This design was run with modified .lib files in place of the original ASAP7 PDK's. Gate delays, capacitances and power were changed (see the excerpt below), so these are not the results of the original ASAP7. The PDK's .lef, .gds and wire RC files are unchanged.

$ cat config.mk
export PLATFORM = asap7
export DESIGN_NAME = ov7670_frame_capture_flat
export DESIGN_NICKNAME = d
export VERILOG_FILES = /design/src/rtl/ov7670_frame_capture_pkg.sv /design/src/rtl/ov7670_frame_capture_if.sv /design/src/rtl/ov7670_byte_pair.sv /design/src/rtl/ov7670_frame_capture.sv /design/src/flat_wrapper.sv
export SDC_FILE = /design/constraint.sdc
export NUM_CORES = 1
export LEC_CHECK = 0
export BUFFER_PORTS_ARGS = -buffer_cell BUFx3_ASAP7_75t_R
export CAP_MARGIN = 25
export CORE_MARGIN = 1
export CORE_UTILIZATION = 35
export CORNER = TC
export CTS_CLUSTER_DIAMETER = 5
export DETAILED_ROUTE_END_ITERATION = 7
export PLACE_DENSITY_LB_ADDON = 0.1
export SYNTH_ARGS = -nofsm -noshare
export SYNTH_HDL_FRONTEND = slang
export SYNTH_HIERARCHICAL = 1
export SYNTH_MINIMUM_KEEP_SIZE = 0
export SYNTH_SLANG_ARGS = --single-unit
export TC_NLDM_LIB_FILES = /design/modified/asap7sc7p5t_AO_RVT_TT_nldm_211120.lib /design/modified/asap7sc7p5t_INVBUF_RVT_TT_nldm_220122.lib /design/modified/asap7sc7p5t_OA_RVT_TT_nldm_211120.lib /design/modified/asap7sc7p5t_SIMPLE_RVT_TT_nldm_211120.lib /design/modified/asap7sc7p5t_SEQ_RVT_TT_nldm_220123.lib
$ cat constraint.sdc
# times in ps, capacitances in fF
create_clock -name pclk -period 280 [get_ports pclk]
set_input_delay 14 -clock pclk [delete_from_list [all_inputs] [get_ports pclk]]
set_output_delay 14 -clock pclk [all_outputs]
set_load 0.5 [all_outputs]
$ cat src/rtl/ov7670_frame_capture_pkg.sv
// Shared types and default geometry for the OV7670 frame capture front end.
package ov7670_cap_pkg;

  typedef enum logic [1:0] {
    IDLE   = 2'd0,
    SYNC   = 2'd1,
    ACTIVE = 2'd2,
    DONE   = 2'd3
  } cap_state_t;

  typedef logic [15:0] rgb565_t;

  localparam int DEF_H_PIXELS = 320;
  localparam int DEF_V_LINES  = 240;
  localparam int DEF_ADDR_W   = 17;
  localparam int DEF_DONE_LEN = 4;

endpackage

$ cat src/rtl/ov7670_frame_capture_if.sv
// Frame-buffer write port: one strobe, linear pixel address and RGB565 data.
interface ov7670_frame_capture_if #(
  parameter int ADDR_W = 17
);
  import ov7670_cap_pkg::*;

  logic              wr_en;
  logic [ADDR_W-1:0] wr_addr;
  rgb565_t           wr_data;

  modport master (output wr_en, wr_addr, wr_data);
  modport slave  (input  wr_en, wr_addr, wr_data);

endinterface

$ cat src/rtl/ov7670_byte_pair.sv
// Pairs registered sensor bytes into RGB565 pixels. The first byte of each
// pair is the high byte. odd_byte flags a line that closed mid-pair.
module ov7670_byte_pair
  import ov7670_cap_pkg::*;
(
  input  logic       pclk,
  input  logic       irst_n,
  input  logic       active,
  input  logic       hr_q,
  input  logic       hr_fall,
  input  logic [7:0] d_q,
  output logic       pixel_valid,
  output rgb565_t    pixel,
  output logic       odd_byte
);

  logic       phase_reg, phase_next;
  logic [7:0] hi_reg, hi_next;

  // Phase toggles per active byte; it is forced to 0 at line end and outside capture.
  always_comb begin
    phase_next = phase_reg;
    hi_next    = hi_reg;
    if (!active || hr_fall) begin
      phase_next = 1'b0;
    end else if (hr_q) begin
      phase_next = ~phase_reg;
      if (!phase_reg) hi_next = d_q;
    end
  end

  // Phase and high-byte holding registers.
  always_ff @(posedge pclk or negedge irst_n) begin
    if (!irst_n) begin
      phase_reg <= 1'b0;
      hi_reg    <= 8'h00;
    end else begin
      phase_reg <= phase_next;
      hi_reg    <= hi_next;
    end
  end

  assign pixel_valid = active & hr_q & phase_reg;
  assign pixel       = {hi_reg, d_q};
  assign odd_byte    = active & hr_fall & phase_reg;

endmodule

$ cat src/rtl/ov7670_frame_capture.sv
// OV7670 capture top: input registering, frame FSM, geometry checks and
// linear frame-buffer addressing. Optional macro FRAME_CAPTURE_STATS_EN adds
// good_frames / bad_frames counters.
module ov7670_frame_capture
  import ov7670_cap_pkg::*;
#(
  parameter int H_PIXELS = DEF_H_PIXELS,
  parameter int V_LINES  = DEF_V_LINES,
  parameter int ADDR_W   = DEF_ADDR_W,
  parameter int DONE_LEN = DEF_DONE_LEN
) (
  input  logic                   pclk,
  input  logic                   irst_n,
  input  logic                   vsync,
  input  logic                   href,
  input  logic [7:0]             din,
  input  logic                   capture_en,
  ov7670_frame_capture_if.master fb,
  output logic                   frame_done,
  output logic                   frame_err,
  output logic                   busy
`ifdef FRAME_CAPTURE_STATS_EN
  ,
  output logic [15:0]            good_frames,
  output logic [15:0]            bad_frames
`endif
);

  localparam int PIX_W  = $clog2(H_PIXELS + 1);
  localparam int LINE_W = $clog2(V_LINES + 2);
  localparam int DONE_W = (DONE_LEN > 1) ? $clog2(DONE_LEN) : 1;

  localparam logic [PIX_W-1:0]  H_CNT     = PIX_W'(H_PIXELS);
  localparam logic [LINE_W-1:0] V_CNT     = LINE_W'(V_LINES);
  localparam logic [LINE_W-1:0] V_SAT     = LINE_W'(V_LINES + 1);
  localparam logic [DONE_W-1:0] DONE_LAST = DONE_W'(DONE_LEN - 1);

  logic       vs_q, vs_qq, hr_q, hr_qq;
  logic [7:0] d_q;
  logic       vs_rise, vs_fall, hr_fall;

  cap_state_t        state_reg, state_next;
  logic [ADDR_W-1:0] addr_reg, addr_next;
  logic [PIX_W-1:0]  pix_reg, pix_next;
  logic [LINE_W-1:0] line_reg, line_next;
  logic              bad_reg, bad_next;
  logic [DONE_W-1:0] done_cnt_reg, done_cnt_next;

  logic              wr_en_reg, wr_en_next;
  logic [ADDR_W-1:0] wr_addr_reg, wr_addr_next;
  rgb565_t           wr_data_reg, wr_data_next;
  logic              frame_done_reg, frame_done_next;
  logic              frame_err_reg, frame_err_next;

  logic    pixel_valid, odd_byte;
  rgb565_t pixel;

  // Register the camera pins once and keep a second copy for edge detection.
  always_ff @(posedge pclk or negedge irst_n) begin
    if (!irst_n) begin
      vs_q  <= 1'b0;
      vs_qq <= 1'b0;
      hr_q  <= 1'b0;
      hr_qq <= 1'b0;
      d_q   <= 8'h00;
    end else begin
      vs_q  <= vsync;
      vs_qq <= vs_q;
      hr_q  <= href;
      hr_qq <= hr_q;
      d_q   <= din;
    end
  end

  assign vs_rise = vs_q & ~vs_qq;
  assign vs_fall = ~vs_q & vs_qq;
  assign hr_fall = ~hr_q & hr_qq;

  ov7670_byte_pair u_byte_pair (
    .pclk        (pclk),
    .irst_n      (irst_n),
    .active      (state_reg == ACTIVE),
    .hr_q        (hr_q),
    .hr_fall     (hr_fall),
    .d_q         (d_q),
    .pixel_valid (pixel_valid),
    .pixel       (pixel),
    .odd_byte    (odd_byte)
  );

  // Next-state, counter and output decode; the line close is evaluated before
  // the frame check so a same-cycle vsync rise sees the updated line count.
  always_comb begin
    state_next      = state_reg;
    addr_next       = addr_reg;
    pix_next        = pix_reg;
    line_next       = line_reg;
    bad_next        = bad_reg;
    done_cnt_next   = done_cnt_reg;
    wr_en_next      = 1'b0;
    wr_addr_next    = wr_addr_reg;
    wr_data_next    = wr_data_reg;
    frame_done_next = 1'b0;
    frame_err_next  = 1'b0;
    case (state_reg)
      IDLE: begin
        if (capture_en) state_next = SYNC;
      end
      SYNC: begin
        if (vs_fall) begin
          addr_next  = '0;
          pix_next   = '0;
          line_next  = '0;
          bad_next   = 1'b0;
          state_next = ACTIVE;
        end
      end
      ACTIVE: begin
        if (pixel_valid) begin
          // A pixel landing on the closing vsync edge cannot belong to a good frame.
          if (pix_reg < H_CNT && line_reg < V_CNT && !vs_rise) begin
            wr_en_next   = 1'b1;
            wr_addr_next = addr_reg;
            wr_data_next = pixel;
            addr_next    = addr_reg + ADDR_W'(1);
            pix_next     = pix_reg + PIX_W'(1);
          end else begin
            bad_next = 1'b1;
          end
        end
        if (hr_fall) begin
          if (pix_reg != H_CNT || odd_byte) bad_next = 1'b1;
          if (line_reg != V_SAT) line_next = line_reg + LINE_W'(1);
          pix_next = '0;
        end
        if (vs_rise) begin
          if (line_next == V_CNT && !bad_next) begin
            state_next      = DONE;
            done_cnt_next   = '0;
            frame_done_next = 1'b1;
          end else begin
            frame_err_next = 1'b1;
            state_next     = capture_en ? SYNC : IDLE;
          end
        end
      end
      DONE: begin
        if (done_cnt_reg == DONE_LAST) begin
          state_next = capture_en ? SYNC : IDLE;
        end else begin
          done_cnt_next   = done_cnt_reg + DONE_W'(1);
          frame_done_next = 1'b1;
        end
      end
      default: state_next = IDLE;
    endcase
  end

  // State, counters and registered outputs.
  always_ff @(posedge pclk or negedge irst_n) begin
    if (!irst_n) begin
      state_reg      <= IDLE;
      addr_reg       <= '0;
      pix_reg        <= '0;
      line_reg       <= '0;
      bad_reg        <= 1'b0;
      done_cnt_reg   <= '0;
      wr_en_reg      <= 1'b0;
      wr_addr_reg    <= '0;
      wr_data_reg    <= '0;
      frame_done_reg <= 1'b0;
      frame_err_reg  <= 1'b0;
    end else begin
      state_reg      <= state_next;
      addr_reg       <= addr_next;
      pix_reg        <= pix_next;
      line_reg       <= line_next;
      bad_reg        <= bad_next;
      done_cnt_reg   <= done_cnt_next;
      wr_en_reg      <= wr_en_next;
      wr_addr_reg    <= wr_addr_next;
      wr_data_reg    <= wr_data_next;
      frame_done_reg <= frame_done_next;
      frame_err_reg  <= frame_err_next;
    end
  end

  assign fb.wr_en    = wr_en_reg;
  assign fb.wr_addr  = wr_addr_reg;
  assign fb.wr_data  = wr_data_reg;
  assign frame_done = frame_done_reg;
  assign frame_err  = frame_err_reg;
  assign busy       = (state_reg != IDLE);

`ifdef FRAME_CAPTURE_STATS_EN
  logic [15:0] good_reg, bad_cnt_reg;

  // Good frames wrap; bad frames saturate so a long error burst stays visible.
  always_ff @(posedge pclk or negedge irst_n) begin
    if (!irst_n) begin
      good_reg    <= 16'h0000;
      bad_cnt_reg <= 16'h0000;
    end else begin
      if (state_reg == ACTIVE && state_next == DONE) good_reg <= good_reg + 16'd1;
      if (frame_err_next && bad_cnt_reg != 16'hFFFF) bad_cnt_reg <= bad_cnt_reg + 16'd1;
    end
  end

  assign good_frames = good_reg;
  assign bad_frames  = bad_cnt_reg;
`endif

endmodule

$ cat src/flat_wrapper.sv
// flat-port wrapper written by rule: the top's interface ports become plain ports
module ov7670_frame_capture_flat import ov7670_cap_pkg::*;
#(
  parameter int H_PIXELS = DEF_H_PIXELS,
  parameter int V_LINES  = DEF_V_LINES,
  parameter int ADDR_W   = DEF_ADDR_W,
  parameter int DONE_LEN = DEF_DONE_LEN
)
  (pclk, irst_n, vsync, href, din, capture_en, frame_done, frame_err, busy, fb_wr_en, fb_wr_addr, fb_wr_data);
  ov7670_frame_capture_if #(.ADDR_W(ADDR_W)) fb_i ();
  input  logic pclk;
  input  logic irst_n;
  input  logic vsync;
  input  logic href;
  input  logic [7:0] din;
  input  logic capture_en;
  output logic frame_done;
  output logic frame_err;
  output logic busy;
  output wire logic [$bits(fb_i.wr_en)-1:0] fb_wr_en;
  output wire logic [$bits(fb_i.wr_addr)-1:0] fb_wr_addr;
  output wire logic [$bits(fb_i.wr_data)-1:0] fb_wr_data;
  assign fb_wr_en = fb_i.wr_en;
  assign fb_wr_addr = fb_i.wr_addr;
  assign fb_wr_data = fb_i.wr_data;
  ov7670_frame_capture #(.H_PIXELS(H_PIXELS), .V_LINES(V_LINES), .ADDR_W(ADDR_W), .DONE_LEN(DONE_LEN)) u_core (.pclk(pclk), .irst_n(irst_n), .vsync(vsync), .href(href), .din(din), .capture_en(capture_en), .fb(fb_i), .frame_done(frame_done), .frame_err(frame_err), .busy(busy));
endmodule
$ cat asap7_excerpts/config.mk
# Excerpt of asap7/config.mk
# A value set with ?= is a default, which the design's own settings replace.
export DONT_USE_CELLS          = *x1p*_ASAP7* *xp*_ASAP7*
export DONT_USE_CELLS          += SDF* ICG*
export PLACE_DENSITY ?= 0.60
export MIN_ROUTING_LAYER       ?= M2
export MIN_CLK_ROUTING_LAYER   ?= M4
export MAX_ROUTING_LAYER       ?= M7
$ cat asap7_excerpts/tech.lef
# Excerpt of asap7/lef/asap7_tech_1x_201209.lef
LAYER M1
  TYPE ROUTING ;
  DIRECTION VERTICAL ;
  PITCH 0.036 ;
  WIDTH 0.018 ;
END M1
LAYER M2
  TYPE ROUTING ;
  DIRECTION HORIZONTAL ;
  WIDTH 0.018 ;
  PITCH 0.045 0.036 ;
END M2
LAYER M3
  TYPE ROUTING ;
  DIRECTION VERTICAL ;
  PITCH 0.036 ;
  WIDTH 0.018 ;
END M3
LAYER M4
  TYPE ROUTING ;
  DIRECTION HORIZONTAL ;
  PITCH 0.048 ;
  WIDTH 0.024 ;
END M4
LAYER M5
  TYPE ROUTING ;
  DIRECTION VERTICAL ;
  PITCH 0.048 ;
  WIDTH 0.024 ;
END M5
LAYER M6
  TYPE ROUTING ;
  DIRECTION HORIZONTAL ;
  PITCH 0.064 ;
  WIDTH 0.032 ;
END M6
LAYER M7
  TYPE ROUTING ;
  DIRECTION VERTICAL ;
  PITCH 0.064 ;
  WIDTH 0.032 ;
  TYPE ROUTING ;
  DIRECTION VERTICAL ;
END M7
# Excerpt of asap7/lef/asap7sc7p5t_28_R_1x_220121a.lef
SITE asap7sc7p5t
  CLASS CORE ;
  SIZE 0.054 BY 0.270 ;
END asap7sc7p5t
$ cat asap7_excerpts/setRC.tcl
# Excerpt of asap7/setRC.tcl
# Resistance in kohm and capacitance in fF, per um of wire. Final timing uses extracted values instead.
set_layer_rc -layer M2 -resistance 4.62311E-02 -capacitance 1.84542E-01
set_layer_rc -layer M3 -resistance 3.63251E-02 -capacitance 1.53955E-01
set_layer_rc -layer M4 -resistance 2.03083E-02 -capacitance 1.89434E-01
set_layer_rc -layer M5 -resistance 1.93005E-02 -capacitance 1.71593E-01
set_layer_rc -layer M6 -resistance 1.18619E-02 -capacitance 1.76146E-01
set_layer_rc -layer M7 -resistance 1.25311E-02 -capacitance 1.47030E-01
set_wire_rc -signal -resistance 3.23151E-02 -capacitance 1.73323E-01
set_wire_rc -clock -resistance 5.13971E-02 -capacitance 1.44549E-01
$ cat asap7_excerpts/modified/cells.lib
/* modified .lib: these are not the original PDK's values */
/* An excerpt, not the whole library; the values are the modified ones that the flow read. It holds,
   for a selection of cell families, the type with the most total area after synthesis of the first
   run. It also covers part of the worst setup path after layout of the first run. Some of that
   path's arcs have their delay table, with only the index points near the path's slews and loads.
   The other tables are samples, cut to their first index points. All files have the units and
   conditions of the first. Other cells, attributes and tables are omitted. */
/* /design/modified/asap7sc7p5t_AO_RVT_TT_nldm_211120.lib (modified) */
library (asap7sc7p5t_AO_RVT_TT_nldm_211120) {
  delay_model : table_lookup;
  capacitive_load_unit (1,ff);
  leakage_power_unit : "1pW";
  time_unit : "1ps";
  voltage_unit : "1V";
  nom_voltage : 0.7;
  lu_table_template (delay_template_7x7_x1) {
    variable_1 : input_net_transition;
    variable_2 : total_output_net_capacitance;
  }
  cell (AO21x1_ASAP7_75t_R) {
    area : 0.08748;
    leakage_power () {
      value : 156.52;
    }
    pin (Y) {
      direction : output;
      function : "(A1 * A2) + (B)";
      max_capacitance : 46.08;
      timing () {
        related_pin : "A1";
        timing_sense : positive_unate;
        timing_type : combinational;
        cell_fall (delay_template_7x7_x1) {
          index_1 ("10, 20, 40");
          index_2 ("0.72, 1.44");
          values ( \
            "15.8764, 18.1577", \
            "18.3205, 20.5929", \
            "22.4397, 24.7895" \
          );
        }
      }
    }
    pin (A1) {
      direction : input;
      capacitance : 0.505983;
    }
    pin (A2) {
      direction : input;
      capacitance : 0.518718;
    }
    pin (B) {
      direction : input;
      capacitance : 0.519371;
    }
  }
}
/* /design/modified/asap7sc7p5t_INVBUF_RVT_TT_nldm_220122.lib (modified) */
library (asap7sc7p5t_INVBUF_RVT_TT_nldm_211120) {
  lu_table_template (delay_template_7x7_x1) {
    variable_1 : input_net_transition;
    variable_2 : total_output_net_capacitance;
  }
  power_lut_template (power_template_7x7_x1) {
    variable_1 : input_transition_time;
    variable_2 : total_output_net_capacitance;
  }
  cell (BUFx2_ASAP7_75t_R) {
    area : 0.0729;
    leakage_power () {
      value : 163.711;
    }
    pin (Y) {
      direction : output;
      function : "A";
      max_capacitance : 92.16;
      timing () {
        related_pin : "A";
        timing_sense : positive_unate;
        timing_type : combinational;
        cell_rise (delay_template_7x7_x1) {
          index_1 ("5, 10, 20");
          index_2 ("1.44, 2.88, 5.76");
          values ( \
            "10.2835, 12.2968, 15.9249", \
            "11.3629, 13.334, 17.0285", \
            "13.3246, 15.309, 18.9211" \
          );
        }
      }
    }
    pin (A) {
      direction : input;
      capacitance : 0.55565;
    }
  }
  cell (INVx1_ASAP7_75t_R) {
    area : 0.04374;
    leakage_power () {
      value : 39.3923;
    }
    pin (Y) {
      direction : output;
      function : "!A";
      max_capacitance : 46.08;
      timing () {
        related_pin : "A";
        timing_sense : negative_unate;
        timing_type : combinational;
        cell_fall (delay_template_7x7_x1) {
          index_1 ("20, 40");
          index_2 ("0.72, 1.44, 2.88");
          values ( \
            "6.06366, 8.02458, 11.041", \
            "7.9614, 10.6936, 14.7499" \
          );
        }
      }
      internal_power () {
        related_pin : "A";
        rise_power (power_template_7x7_x1) {
          index_1 ("5, 10");
          index_2 ("0.72, 1.44");
          values ( \
            "0.0972608, 0.0998056", \
            "0.0929896, 0.0953904" \
          );
        }
      }
    }
    pin (A) {
      direction : input;
      capacitance : 0.675722;
    }
  }
}
/* /design/modified/asap7sc7p5t_OA_RVT_TT_nldm_211120.lib (modified) */
library (asap7sc7p5t_OA_RVT_TT_nldm_211120) {
  lu_table_template (delay_template_7x7_x1) {
    variable_1 : input_net_transition;
    variable_2 : total_output_net_capacitance;
  }
  power_lut_template (power_template_7x7_x1) {
    variable_1 : input_transition_time;
    variable_2 : total_output_net_capacitance;
  }
  cell (OA21x2_ASAP7_75t_R) {
    area : 0.10206;
    leakage_power () {
      value : 261.398;
    }
    pin (Y) {
      direction : output;
      function : "(A1 * B) + (A2 * B)";
      max_capacitance : 92.16;
      timing () {
        related_pin : "A1";
        timing_sense : positive_unate;
        timing_type : combinational;
        cell_fall (delay_template_7x7_x1) {
          index_1 ("40, 80, 160");
          index_2 ("5.76, 11.52, 23.04");
          values ( \
            "39.0331, 48.4931, 66.227", \
            "45.8758, 55.5128, 73.336", \
            "55.8454, 65.7983, 83.9506" \
          );
        }
      }
      internal_power () {
        related_pin : "B";
        when : "(!A1 * A2)";
        rise_power (power_template_7x7_x1) {
          index_1 ("5, 10, 20");
          index_2 ("1.44, 2.88");
          values ( \
            "0.171632, 0.179926", \
            "0.167973, 0.176017", \
            "0.163838, 0.167562" \
          );
        }
      }
    }
    pin (A1) {
      direction : input;
      capacitance : 0.660074;
    }
    pin (A2) {
      direction : input;
      capacitance : 0.69602;
    }
    pin (B) {
      direction : input;
      capacitance : 0.681458;
    }
  }
}
/* /design/modified/asap7sc7p5t_SIMPLE_RVT_TT_nldm_211120.lib (modified) */
library (asap7sc7p5t_SIMPLE_RVT_TT_nldm_211120) {
  lu_table_template (delay_template_7x7_x1) {
    variable_1 : input_net_transition;
    variable_2 : total_output_net_capacitance;
  }
  cell (AND3x1_ASAP7_75t_R) {
    area : 0.08748;
    leakage_power () {
      value : 166.254;
    }
    pin (Y) {
      direction : output;
      function : "(A * B * C)";
      max_capacitance : 46.08;
      timing () {
        related_pin : "C";
        timing_sense : positive_unate;
        timing_type : combinational;
        cell_rise (delay_template_7x7_x1) {
          index_1 ("10, 20, 40");
          index_2 ("1.44, 2.88, 5.76");
          values ( \
            "19.899, 24.4863, 32.8745", \
            "21.1355, 25.7118, 34.0955", \
            "23.2609, 27.9059, 36.3301" \
          );
        }
      }
    }
    pin (A) {
      direction : input;
      capacitance : 0.607448;
    }
    pin (B) {
      direction : input;
      capacitance : 0.569605;
    }
    pin (C) {
      direction : input;
      capacitance : 0.568859;
    }
  }
  cell (NAND2x1_ASAP7_75t_R) {
    area : 0.08748;
    leakage_power () {
      value : 93.0602;
    }
    pin (Y) {
      direction : output;
      function : "(!A) + (!B)";
      max_capacitance : 46.08;
      timing () {
        related_pin : "A";
        timing_sense : negative_unate;
        timing_type : combinational;
        cell_rise (delay_template_7x7_x1) {
          index_1 ("5, 10");
          index_2 ("0.72, 1.44");
          values ( \
            "6.84889, 8.80526", \
            "7.98105, 10.0016" \
          );
        }
      }
    }
    pin (A) {
      direction : input;
      capacitance : 1.14861;
    }
    pin (B) {
      direction : input;
      capacitance : 1.14878;
    }
  }
  cell (NOR2x1_ASAP7_75t_R) {
    area : 0.08748;
    leakage_power () {
      value : 66.4709;
    }
    pin (Y) {
      direction : output;
      function : "(!A * !B)";
      max_capacitance : 46.08;
      timing () {
        related_pin : "A";
        timing_sense : negative_unate;
        timing_type : combinational;
        cell_rise (delay_template_7x7_x1) {
          index_1 ("5, 10, 20");
          index_2 ("0.72, 1.44, 2.88");
          values ( \
            "4.93795, 6.43068, 9.37139", \
            "5.73794, 7.24246, 10.1984", \
            "7.00809, 8.68223, 11.6541" \
          );
        }
      }
    }
    pin (A) {
      direction : input;
      capacitance : 0.781061;
    }
    pin (B) {
      direction : input;
      capacitance : 0.7934;
    }
  }
  cell (OR3x1_ASAP7_75t_R) {
    area : 0.08748;
    leakage_power () {
      value : 114.592;
    }
    pin (Y) {
      direction : output;
      function : "(A) + (B) + (C)";
      max_capacitance : 46.08;
      timing () {
        related_pin : "C";
        timing_sense : positive_unate;
        timing_type : combinational;
        cell_fall (delay_template_7x7_x1) {
          index_1 ("5, 10");
          index_2 ("2.88, 5.76, 11.52, 23.04");
          values ( \
            "26.2341, 33.439, 46.8187, 73.0345", \
            "27.0347, 34.2184, 47.6131, 73.8339" \
          );
        }
      }
    }
    pin (A) {
      direction : input;
      capacitance : 0.65066;
    }
    pin (B) {
      direction : input;
      capacitance : 0.608368;
    }
    pin (C) {
      direction : input;
      capacitance : 0.608683;
    }
  }
  cell (TIEHIx1_ASAP7_75t_R) {
    area : 0.04374;
    leakage_power () {
      value : 1.06097;
    }
    pin (H) {
      direction : output;
      function : "1";
    }
  }
  cell (XNOR2x2_ASAP7_75t_R) {
    area : 0.16038;
    leakage_power () {
      value : 184.499;
    }
    pin (Y) {
      direction : output;
      function : "(A * B) + (!A * !B)";
      max_capacitance : 92.16;
      timing () {
        related_pin : "A";
        timing_sense : positive_unate;
        timing_type : combinational;
        when : "B";
        cell_rise (delay_template_7x7_x1) {
          index_1 ("5, 10");
          index_2 ("1.44, 2.88, 5.76");
          values ( \
            "14.3002, 16.7136, 20.8581", \
            "15.0542, 17.4673, 21.6126" \
          );
        }
      }
    }
    pin (A) {
      direction : input;
      capacitance : 0.807304;
    }
    pin (B) {
      direction : input;
      capacitance : 0.780489;
    }
  }
}
/* /design/modified/asap7sc7p5t_SEQ_RVT_TT_nldm_220123.lib (modified) */
library (asap7sc7p5t_SEQ_RVT_TT_nldm_220123) {
  lu_table_template (delay_template_7x7) {
    variable_1 : input_net_transition;
    variable_2 : total_output_net_capacitance;
  }
  power_lut_template (passive_power_template_7x1) {
    variable_1 : input_transition_time;
  }
  cell (DFFASRHQNx1_ASAP7_75t_R) {
    area : 0.37908;
    leakage_power () {
      value : 265.471;
    }
    pin (QN) {
      direction : output;
      function : "IQN";
      max_capacitance : 46.08;
      timing () {
        related_pin : "CLK";
        timing_sense : non_unate;
        timing_type : rising_edge;
        cell_fall (delay_template_7x7) {
          index_1 ("10, 20");
          index_2 ("2.88, 5.76, 11.52");
          values ( \
            "42.0567, 50.2484, 63.4363", \
            "44.1068, 52.3, 65.489" \
          );
        }
      }
    }
    pin (CLK) {
      direction : input;
      capacitance : 0.50456;
      internal_power () {
        when : "(!D * !RESETN * !SETN * !QN)";
        rise_power (passive_power_template_7x1) {
          index_1 ("5, 10");
          values ( \
            "0.291045, 0.287878" \
          );
        }
      }
    }
    pin (D) {
      direction : input;
      capacitance : 0.61223;
    }
    pin (RESETN) {
      direction : input;
      capacitance : 0.806371;
    }
    pin (SETN) {
      direction : input;
      capacitance : 1.1766;
    }
    ff (IQN,IQNN) {
      clear : "!SETN";
      clocked_on : "CLK";
      next_state : "!D";
      preset : "!RESETN";
    }
  }
}
(results with the modified .lib)
== The excerpt's cells in the synthesized netlist of the first run ==
Instances and area
  DFFASRHQNx1: count 96, area of all instances 36.392 um^2
  INVx1: count 84, area of all instances 3.674 um^2
  OA21x2: count 32, area of all instances 3.266 um^2
  AND3x1: count 37, area of all instances 3.237 um^2
  AO21x1: count 37, area of all instances 3.237 um^2
  OR3x1: count 30, area of all instances 2.624 um^2
  BUFx2: count 24, area of all instances 1.750 um^2
  NAND2x1: count 16, area of all instances 1.400 um^2
  NOR2x1: count 11, area of all instances 0.962 um^2
  XNOR2x2: count 2, area of all instances 0.321 um^2
  TIEHIx1: count 2, area of all instances 0.087 um^2
  types not in the excerpt (29): count 108, area of all instances 12.612 um^2
  all cells: count 479, area of all instances 69.561 um^2

== Cell delays on the worst setup path of the routed design of the first run ==
With extracted wires. A load is pins plus wire; the timer also models wire resistance, so a delay can differ from the table's value at that load.
Start of the path
  path type: register to register
  launch clock arrival: 39.1 ps
Arcs
  DFFASRHQNx1: arc CLK->QN, transitions rise->fall, input wire delay 0.0 ps, input transition 18.7 ps, load 3.16 fF, cell delay 44.6 ps, arrival at the output 83.7 ps
  INVx1: arc A->Y, transitions fall->rise, input wire delay 0.1 ps, input transition 24.7 ps, load 5.49 fF, cell delay 19.7 ps, arrival at the output 103.5 ps
  AND3x1: arc C->Y, transitions rise->rise, input wire delay 0.2 ps, input transition 32.3 ps, load 3.34 fF, cell delay 28.3 ps, arrival at the output 132.0 ps
  INVx1: arc A->Y, transitions rise->fall, input wire delay 0.2 ps, input transition 25.5 ps, load 0.67 fF, cell delay 6.4 ps, arrival at the output 138.6 ps
  OR3x1: arc C->Y, transitions fall->fall, input wire delay 0.1 ps, input transition 6.6 ps, load 7.13 fF, cell delay 36.1 ps, arrival at the output 174.7 ps
  OA21x2: arc A1->Y, transitions fall->fall, input wire delay 1.3 ps, input transition 40.5 ps, load 9.86 fF, cell delay 45.1 ps, arrival at the output 221.1 ps
  OR5x1: arc D->Y, transitions fall->fall, input wire delay 1.7 ps, input transition 40.2 ps, load 1.35 fF, cell delay 38.7 ps, arrival at the output 261.6 ps
  AO21x1: arc A1->Y, transitions fall->fall, input wire delay 0.1 ps, input transition 14.7 ps, load 0.66 fF, cell delay 16.8 ps, arrival at the output 278.5 ps
At the end point
  data arrival time: 278.6 ps
  required time: 316.3 ps
  path slack: 37.7 ps

(results with the modified .lib)
==> impl_metrics.env, run 1 <==
export IMPL_crit_path_frequent_cell="INVx1"
export IMPL_status="finished, final reports clean"
export IMPL_nFillCells=1005
export IMPL_die_area_um2=259
export IMPL_synth_cells=479
export IMPL_tightest_slew_ps=96.4
export IMPL_drc=0
export IMPL_clkLatencyLatePin_ps=40
export IMPL_reg2reg_slack_ps=38
export IMPL_routed_wl_m3_um=673
export IMPL_skew_ps=3.79
export IMPL_setup_violations=0
export IMPL_synth_compound_area_share_pct=17.6
export IMPL_core_area_um2=193
export IMPL_vias_per_cell=6.44
export IMPL_wl_m4_um=82
export IMPL_grt_total_usage_pct=6.58
export IMPL_leakage_nw=74.8
export IMPL_cts_tree="done"
export IMPL_critical_path_class="flop to flop"
export IMPL_diodes=0
export IMPL_numPortBuffers=49
export IMPL_slew_violations=0
export IMPL_hold_path_startpoint="din[2]"
export IMPL_cp_start_kind="flop"
export IMPL_synth_area_leaders="DFFASRHQNx1 (52%), INVx1 (5.3%), OA21x2 (4.7%), AND3x1 (4.7%), AO21x1 (4.7%)"
export IMPL_yosys_area_share_adder_pct=0
export IMPL_place_hpwl_um=961
export IMPL_nets=666
export IMPL_area_delta_synth_final_pct=21.4
export IMPL_slowest_stage="OA21x2"
export IMPL_clk_pin_slew_ps=20
export IMPL_relSlewSlack_pct=69.9
export IMPL_finalNonFillerCells=759
export IMPL_firstDrtPassIters=3
export IMPL_grt_pass1_wl_mm=2.21
export IMPL_grt_max_degree=56
export IMPL_fmax_ghz=4.13
export IMPL_cts_resized=0
export IMPL_die_y_um=16.1
export IMPL_crit_path_end_kind="flop"
export IMPL_ios=50
export IMPL_dr_first_iter_drc_count=91
export IMPL_pwr_share_comb_pct=32.0
export IMPL_min_period_ps=242
export IMPL_clock_path_buffers=2
export IMPL_r2r_start="u_core/hr_q$_DFF_PN0_"
export IMPL_hold_viol=0
export IMPL_hold_class="input port to flop"
export IMPL_synth_seq_area_share_pct=52.3
export IMPL_htreeDepth=3
export IMPL_wl_per_cell_um=1.83
export IMPL_synth_comb_area_leader="simple AND/OR/NAND/NOR gates"
export IMPL_wl_m2_um=584
export IMPL_die_x_um=16.1
export IMPL_grt_pass1_vias=4392
export IMPL_critPathArrivalTime_ps=279
export IMPL_synth_xor_area_share_pct=0.461
export IMPL_vdd_drop_max_uv=2800
export IMPL_timing_reg2reg_worst_path_depth=7
export IMPL_drive_above_1_share_pct=28.6
export IMPL_cts_num_sinks=96
export IMPL_postCtsSetupBuffers=0
export IMPL_slowest_delay_ps=45
export IMPL_post_route_period_util_pct=86.5
export IMPL_rsz0062_at_grt="no"
export IMPL_sequentialPowerShare_pct=43.0
export IMPL_cp_startpoint="u_core/hr_q$_DFF_PN0_"
export IMPL_cts_buffers=9
export IMPL_r2r_end="u_core/addr_reg[13]$_DFFE_PN0P_"
export IMPL_yosys_area_share_simple_pct=20.4
export IMPL_intPower_mw=0.536
export IMPL_vias=4891
export IMPL_swShare_pct=38.4
export IMPL_crit_required_ps=316
export IMPL_endpoint="u_core/addr_reg[13]$_DFFE_PN0P_"
export IMPL_gp_congestion=0.536
export IMPL_syn_area_per_cell_um2=0.145
export IMPL_grt_ovfl_total=0
export IMPL_ctsRootBufferMaster="BUFx4"
export IMPL_initial_utilization_pct=36.0
export IMPL_yosysUniqueCellTypes=40
export IMPL_ant_nets=0
export IMPL_wl_mm=1.39
export IMPL_yosys_register_bits=96
export IMPL_synth_top_area_cell="DFFASRHQNx1"
export IMPL_rows=51
export IMPL_ys_warn_count=34
export IMPL_finalSetupTns_ps=0
export IMPL_yosys_area_top_type_share_pct=52.3
export IMPL_placed_cells=705
export IMPL_power_density_nw_per_um2=10300
export IMPL_path_cells="INVx1 -> AND3x1 -> INVx1 -> OR3x1 -> OA21x2 -> OR5x1 -> AO21x1"
export IMPL_critPathMaxFanout=11
export IMPL_max_cap_violations=0
export IMPL_syn_area_um2=69.6
export IMPL_p_switching_mw=0.335
export IMPL_p_clk_share_pct=25.1
[per-stage QoR]
stage | worst slack [ps] | util [%] | hold slack [ps] | area [um2] | power (mW)
floorplan | 0.775 | - | 1.09 | 73.7 | 0.608
global placement | 41.5 | 41.1 | 16.2 | 79.4 | 0.650
detailed placement | 40.4 | 41.3 | 16.2 | 79.9 | 0.652
CTS | 39.4 | 43.5 | 0.606 | 84.1 | 0.875
global route | 32.1 | 43.7 | 0.382 | 84.4 | 0.902
finish | 37.7 | 43.7 | 1.74 | 84.4 | 0.870
[critical path, delay by kind of cell, from the launching register on]
kind | cells | cell delay, ps
AOI/OAI and AO/OA | 2 | 62
buffers and inverters | 2 | 26
DFF | 1 | 45
and+or+nand+nor | 3 | 103
[synth_stat cells]
cell         number
AND2x2            9
BUFx3             2
AOI211x1          2
NOR3x1            2
TIEHIx1           2
AO211x2           1
BUFx4f            2
OA211x2           8
OR3x1            30
AOI21x1           5
OR4x1            11
NAND2x1          16
AO21x1           37
OR4x2             1
INVx1            84
AO32x1            1
OR2x2             3
AND2x4            1
OA22x2            1
OAI21x1          13
AO31x2            1
BUFx6f            2
NOR2x1           11
AOI221x1          1
AOI22x1           1
AND4x1           14
XNOR2x2           2
BUFx2            24
OAI22x1           1
INVx4             1
INVx2             3
AO21x2            8
AND5x1            5
AND3x1           37
AO221x1           2
AND5x2            1
NAND3x2           1
OA21x2           32
OR5x1             5
DFFASRHQNx1      96
[layout by cell type, fill, tap and decap left out, types with 3 or more instances in the layout]
master       synthesis  routed
INVx1               84      84
NOR2x1              11      11
OAI21x1             13      13
OA21x2              32      32
AND5x1               5       5
AOI21x1              5       5
OA211x2              8       8
TIEHIx1              2      96
OR5x1                5       5
BUFx3                2      59
DFFASRHQNx1         96      96
AO21x1              37      37
AND3x1              37      37
INVx2                3       4
BUFx2               24      40
OR3x1               30      30
BUFx4                0       9
OR2x2                3       3
AO21x2               8       8
AND4x1              14      14
NAND2x1             16      15
OR4x1               11      11
AND2x2               9       9
[area by class of cell]
cell class                 instances  area [um2]  share of cell area, %
clock inverter                     5       0.729                  0.864
clock buffer                      10       0.991                   1.17
timing repair buffer              99        8.44                   10.0
tie                               96        4.20                   4.97
tap                              102        2.97                   3.52
multi-input combinational        263        26.8                   31.7
inverter                          88        3.94                   4.66
sequential                        96        36.4                   43.1
[worst min path at each step]
stage | end | slack (ps) | cells after the start
6_report | u_core/d_q[2]$_DFF_PN0_ | 2 | 4
5_1_grt | u_core/d_q[5]$_DFF_PN0_ | 0.4 | 4
4_1_cts | u_core/d_q[2]$_DFF_PN0_ | 0.6 | 4
2_1_floorplan | u_core/addr_reg[0]$_DFFE_PN0P_ | 1 | 0
3_3_place_gp | u_core/d_q[5]$_DFF_PN0_ | 16 | 1
3_5_place_dp | u_core/d_q[3]$_DFF_PN0_ | 16 | 1
[per-layer routing]
| metal | vias to the layer above | GRT usage [%] | share of wire [%] |
|---|---|---|---|
| M7 | - | 0 | 0 |
| M6 | 0 | 0 | 0 |
| M5 | 0 | 2.00 | 3.3 |
| M4 | 44 | 1.81 | 5.9 |
| M3 | 215 | 12.7 | 49 |
| M2 | 2770 | 15.9 | 42 |
| M1 | 1862 | - | - |
[timing repair]
action,in CTS,in global routing
hold buffers,35,4
hold endpoints to repair,47,4
setup endpoints to repair,0,0
[power by group through the flow]
stage	Clock [mW]	Combinational [mW]	Sequential, mW
final	0.218	0.278	0.374
after global routing	0.233	0.292	0.376
after CTS	0.223	0.278	0.374
after detailed placement	0	0.270	0.382
after global placement	0	0.268	0.382
after floorplan	0	0.235	0.373
[cell families after synthesis]
| logic type | count (synthesis) |
|---|---|
| xor+xnor | 2 |
| other cells | 2 |
| buf+inv | 118 |
| simple gates | 147 |
| flops | 96 |
| compound gates | 114 |
No activity file was read; power rests on OpenSTA's default activity.
==> inputs of run 2 (changes only) <==
CORE_UTILIZATION = 54   (was 35)
RECOVER_POWER = 50   (was default)
(results with the modified .lib)
==> impl_metrics.env, run 2 (same netlist as run 1, synthesis figures left out) <==
export IMPL_min_period_ps=243
export IMPL_leakage_nw=72.4
export IMPL_grt_pass1_vias=4521
export IMPL_wl_mm=1.28
export IMPL_initial_utilization_pct=55.7
export IMPL_finalSetupTns_ps=0
export IMPL_cts_tree="done"
export IMPL_slew_violations=0
export IMPL_grt_pass1_wl_mm=2.10
export IMPL_ff_latch_area_um2=36.4
export IMPL_cts_resized=0
export IMPL_htreeDepth=3
export IMPL_cts_num_sinks=96
export IMPL_placed_cells=683
export IMPL_wl_m2_um=469
export IMPL_wl_m4_um=134
export IMPL_area_delta_synth_final_pct=18.6
export IMPL_multi_input_area_um2=26.8
export IMPL_clk_pin_slew_ps=19
export IMPL_relSlewSlack_pct=36.0
export IMPL_crit_required_ps=315
export IMPL_grt_total_usage_pct=9.09
export IMPL_nFillCells=700
export IMPL_hold_viol=0
export IMPL_clock_path_buffers=2
export IMPL_max_cap_violations=0
export IMPL_rows=41
export IMPL_rsz0062_at_grt="no"
export IMPL_core_area_um2=125
export IMPL_critPathMaxFanout=11
export IMPL_numPortBuffers=49
export IMPL_crit_path_end_kind="flop"
export IMPL_vdd_drop_max_uv=7340
export IMPL_die_area_um2=178
export IMPL_cts_buffers=9
export IMPL_finalNonFillerCells=734
export IMPL_ios=50
export IMPL_skew_ps=3.10
export IMPL_critical_path_class="flop to flop"
export IMPL_gp_congestion=0.530
export IMPL_cp_start_kind="flop"
export IMPL_tightest_slew_ps=205
export IMPL_die_y_um=13.3
export IMPL_place_hpwl_um=896
export IMPL_dr_first_iter_drc_count=141
export IMPL_wl_per_cell_um=1.75
export IMPL_die_x_um=13.3
export IMPL_routed_wl_m3_um=634
export IMPL_grt_ovfl_total=0
export IMPL_clkLatencyLatePin_ps=39
export IMPL_ctsRootBufferMaster="BUFx4"
export IMPL_grt_max_degree=67
export IMPL_fmax_ghz=4.11
export IMPL_drive_above_1_share_pct=27.9
export IMPL_diodes=0
export IMPL_power_density_nw_per_um2=10400
export IMPL_critPathArrivalTime_ps=278
export IMPL_firstDrtPassIters=4
export IMPL_vias_per_cell=6.76
export IMPL_status="finished, final reports clean"
export IMPL_p_total_mw=0.855
export IMPL_nets=660
export IMPL_cts_hold_buf=31
export IMPL_final_core_util_pct=66.0
export IMPL_setup_violations=0
export IMPL_most_common_layout_cells="DFFASRHQNx1 (96), TIEHIx1 (96), INVx1 (85)"
export IMPL_vias=4962
export IMPL_ant_nets=0
export IMPL_hold_class="input port to flop"
export IMPL_postCtsSetupBuffers=0
export IMPL_drc=0
export IMPL_post_route_period_util_pct=86.9
export IMPL_holdWs_ps=3.03
[run 2: through the flow]
step | cell area, um2 | setup slack (ps)
after CTS | 82.6 | 39.9
after global routing | 82.5 | 32.7
after floorplan | 73.7 | 0.775
after detailed placement | 78.8 | 39.0
after global placement | 78.8 | 42.5
final | 82.5 | 36.6
[run 2: path summary, 6_finish.rpt]
check                                                        start  depth (start not counted)                                 end  slack [ps]
worst min register to register  u_core/done_cnt_reg[1]$_DFFE_PN0P_                          1  u_core/done_cnt_reg[1]$_DFFE_PN0P_          36
worst max-delay path                         u_core/hr_q$_DFF_PN0_                          7     u_core/addr_reg[13]$_DFFE_PN0P_          37
max in group asynchronous                                   irst_n                          5   u_core/fb.wr_data[13]$_DFFE_PN0P_         186
worst min-delay path                                        din[1]                          4             u_core/d_q[1]$_DFF_PN0_           3
worst max register to register               u_core/hr_q$_DFF_PN0_                          7     u_core/addr_reg[13]$_DFFE_PN0P_          37
min in group asynchronous                                   irst_n                          5      u_core/line_reg[7]$_DFFE_PN0P_           7
[run 2: worst max-delay path, stage by stage (launching register included)]
cell and delay, ps:
DFFASRHQNx1 44, INVx1 20, AND3x1 29, INVx1 7
OR3x1 36, OA21x2 45, OR5x1 39, AO21x1 17
[run 2: area by class of cell]
class                   count  share of cell area [%]
tie cells                  96                    5.09
inverters                  88                    4.75
well taps                  82                    2.90
repair buffers             93                    8.92
clock buffers              11                    1.34
clock inverters             5                   0.459
multi-input cells         263                    32.4
flip-flops and latches     96                    44.1
[run 2: power breakdown]
group	total, mW	switching, mW	internal (mW)
sequential	0.375	0.0280	0.347
clock	0.208	0.146	0.0623
combinational	0.272	0.147	0.125
total	0.855	0.321	0.534
[run 2: layer usage]
layer	up-vias	track usage, %	share of wire (%)
M1	1851	-	-
M2	2733	21.3	37
M3	333	18.4	49
M4	45	1.83	10
M5	0	3.27	3.4
M6	0	0	0
M7	-	0	0
==> inputs of run 3 (changes only) <==
CORE_ASPECT_RATIO = 1.1   (was default)
(results with the modified .lib)
==> impl_metrics.env, run 3 (same netlist as run 1, synthesis figures left out) <==
export IMPL_cts_hold_buf=31
export IMPL_design_area_um2=82.6
export IMPL_hold_class="input port to flop"
export IMPL_crit_path_end_kind="flop"
export IMPL_grt_util_m4_pct=2.08
export IMPL_finalSetupTns_ps=0
export IMPL_grt_max_degree=65
export IMPL_diodes=0
export IMPL_timing_reg2reg_worst_path_depth=9
export IMPL_path_cells="INVx4 -> NAND2x2 -> INVx1 -> AND3x1 -> INVx1 -> OR3x1 -> OA21x2 -> OR5x1 -> AOI211x1"
export IMPL_core_area_um2=125
export IMPL_die_area_um2=178
export IMPL_clock_path_buffers=2
export IMPL_holdWs_ps=3.42
export IMPL_sequentialPowerShare_pct=43.4
export IMPL_ios=50
export IMPL_htreeDepth=3
export IMPL_reg2reg_slack_ps=24
export IMPL_crit_path_frequent_cell="INVx1"
export IMPL_drc=0
export IMPL_post_route_period_util_pct=91.3
export IMPL_intPower_mw=0.529
export IMPL_swShare_pct=38.7
export IMPL_rsz0062_at_grt="no"
export IMPL_pwr_share_comb_pct=31.3
export IMPL_p_switching_mw=0.333
export IMPL_fmax_ghz=3.91
export IMPL_nets=656
export IMPL_ctsRootBufferMaster="BUFx4"
export IMPL_finalNonFillerCells=734
export IMPL_max_cap_violations=0
export IMPL_leakage_nw=72.3
export IMPL_place_area_um2=78.9
export IMPL_cts_num_sinks=96
export IMPL_relSlewSlack_pct=39.0
export IMPL_nFillCells=661
export IMPL_grt_pass1_wl_mm=2.09
export IMPL_p_total_mw=0.862
export IMPL_initial_utilization_pct=55.8
export IMPL_critical_path_class="flop to flop"
export IMPL_place_hpwl_um=893
export IMPL_power_density_nw_per_um2=10400
export IMPL_gp_congestion=0.537
export IMPL_crit_required_ps=306
export IMPL_postCtsSetupBuffers=0
export IMPL_p_clk_share_pct=25.3
export IMPL_wl_mm=1.26
export IMPL_hold_viol=0
export IMPL_m2_usage_pct=20.5
export IMPL_busiest_layer="M2"
export IMPL_numPortBuffers=49
export IMPL_firstDrtPassIters=4
export IMPL_grt_ovfl_total=0
export IMPL_place_ws_ps=25.7
export IMPL_drive_above_1_share_pct=27.5
export IMPL_final_core_util_pct=66.2
export IMPL_wl_per_cell_um=1.72
export IMPL_min_period_ps=256
export IMPL_critPathArrivalTime_ps=282
export IMPL_die_x_um=12.8
export IMPL_dr_first_iter_drc_count=96
export IMPL_status="finished, final reports clean"
export IMPL_most_common_layout_cells="DFFASRHQNx1 (96), TIEHIx1 (96), INVx1 (85)"
export IMPL_skew_ps=3.77
export IMPL_clk_pin_slew_ps=19
export IMPL_area_delta_synth_final_pct=18.8
export IMPL_slowest_delay_ps=45
export IMPL_setup_slack_ps=24.3
export IMPL_vias_per_cell=6.74
export IMPL_slowest_stage="DFFASRHQNx1"
export IMPL_tightest_slew_ps=195
export IMPL_cp_start_kind="flop"
export IMPL_die_y_um=13.9
export IMPL_min_path_cells=4
export IMPL_setup_violations=0
export IMPL_vdd_drop_max_uv=6850
export IMPL_cts_buffers=9
export IMPL_rows=43
export IMPL_ant_nets=0
export IMPL_clkLatencyLatePin_ps=40
export IMPL_grt_pass1_vias=4501
export IMPL_grt_util_m3_pct=18.2
export IMPL_slew_violations=0
export IMPL_cts_resized=0
export IMPL_critPathMaxFanout=11
export IMPL_vias=4949
export IMPL_grt_total_usage_pct=8.89
export IMPL_cts_tree="done"
export IMPL_placed_cells=687
[run 3: worst paths after layout]
path | start | end
max | u_core/state_reg[1]$_DFFE_PN0P_ | u_core/addr_reg[14]$_DFFE_PN0P_
min | din[1] | u_core/d_q[1]$_DFF_PN0_
max reg2reg | u_core/state_reg[1]$_DFFE_PN0P_ | u_core/addr_reg[14]$_DFFE_PN0P_
min reg2reg | u_core/fb.wr_addr[0]$_DFFE_PN0P_ | u_core/fb.wr_addr[0]$_DFFE_PN0P_
max in group asynchronous | irst_n | u_core/fb.wr_data[4]$_DFFE_PN0P_
min in group asynchronous | irst_n | u_core/fb.wr_addr[16]$_DFFE_PN0P_
[run 3: cell type report]
type	instances	area, um2	share of cell area, %
repair buffers	89	7.12	8.61
well taps	86	2.51	3.03
tie cells	96	4.20	5.08
clock buffers	9	0.919	1.11
clock inverters	7	0.831	1.01
inverters	88	3.92	4.75
multi-input cells	263	26.8	32.4
flip-flops and latches	96	36.4	44.0
[run 3: critical path: cells and delay by family, from the launching register on]
kind	cells	cell delay, ps
flip-flops	1	45
AND/OR/NAND/NOR	4	112
AO/OA/AOI/OAI	2	56
buffers and inverters	3	26
[run 3: layer usage]
layer  routed length [um]  vias to the layer above
M1                      -                     1843
M2                    457                     2739
M3                    650                      322
M4                    118                       45
M5                     36                        0
M6                      0                        0
M7                      0                        -
[run 3: power groups by stage]
| stage | Clock (mW) | Sequential, mW | Combinational, mW |
|---|---|---|---|
| 3_3_place_gp | 0 | 0.381 | 0.260 |
| 3_5_place_dp | 0 | 0.382 | 0.263 |
| 4_1_cts | 0.220 | 0.374 | 0.270 |
| 6_report | 0.218 | 0.374 | 0.270 |
| 2_1_floorplan | 0 | 0.373 | 0.235 |
| 5_1_grt | 0.232 | 0.376 | 0.282 |
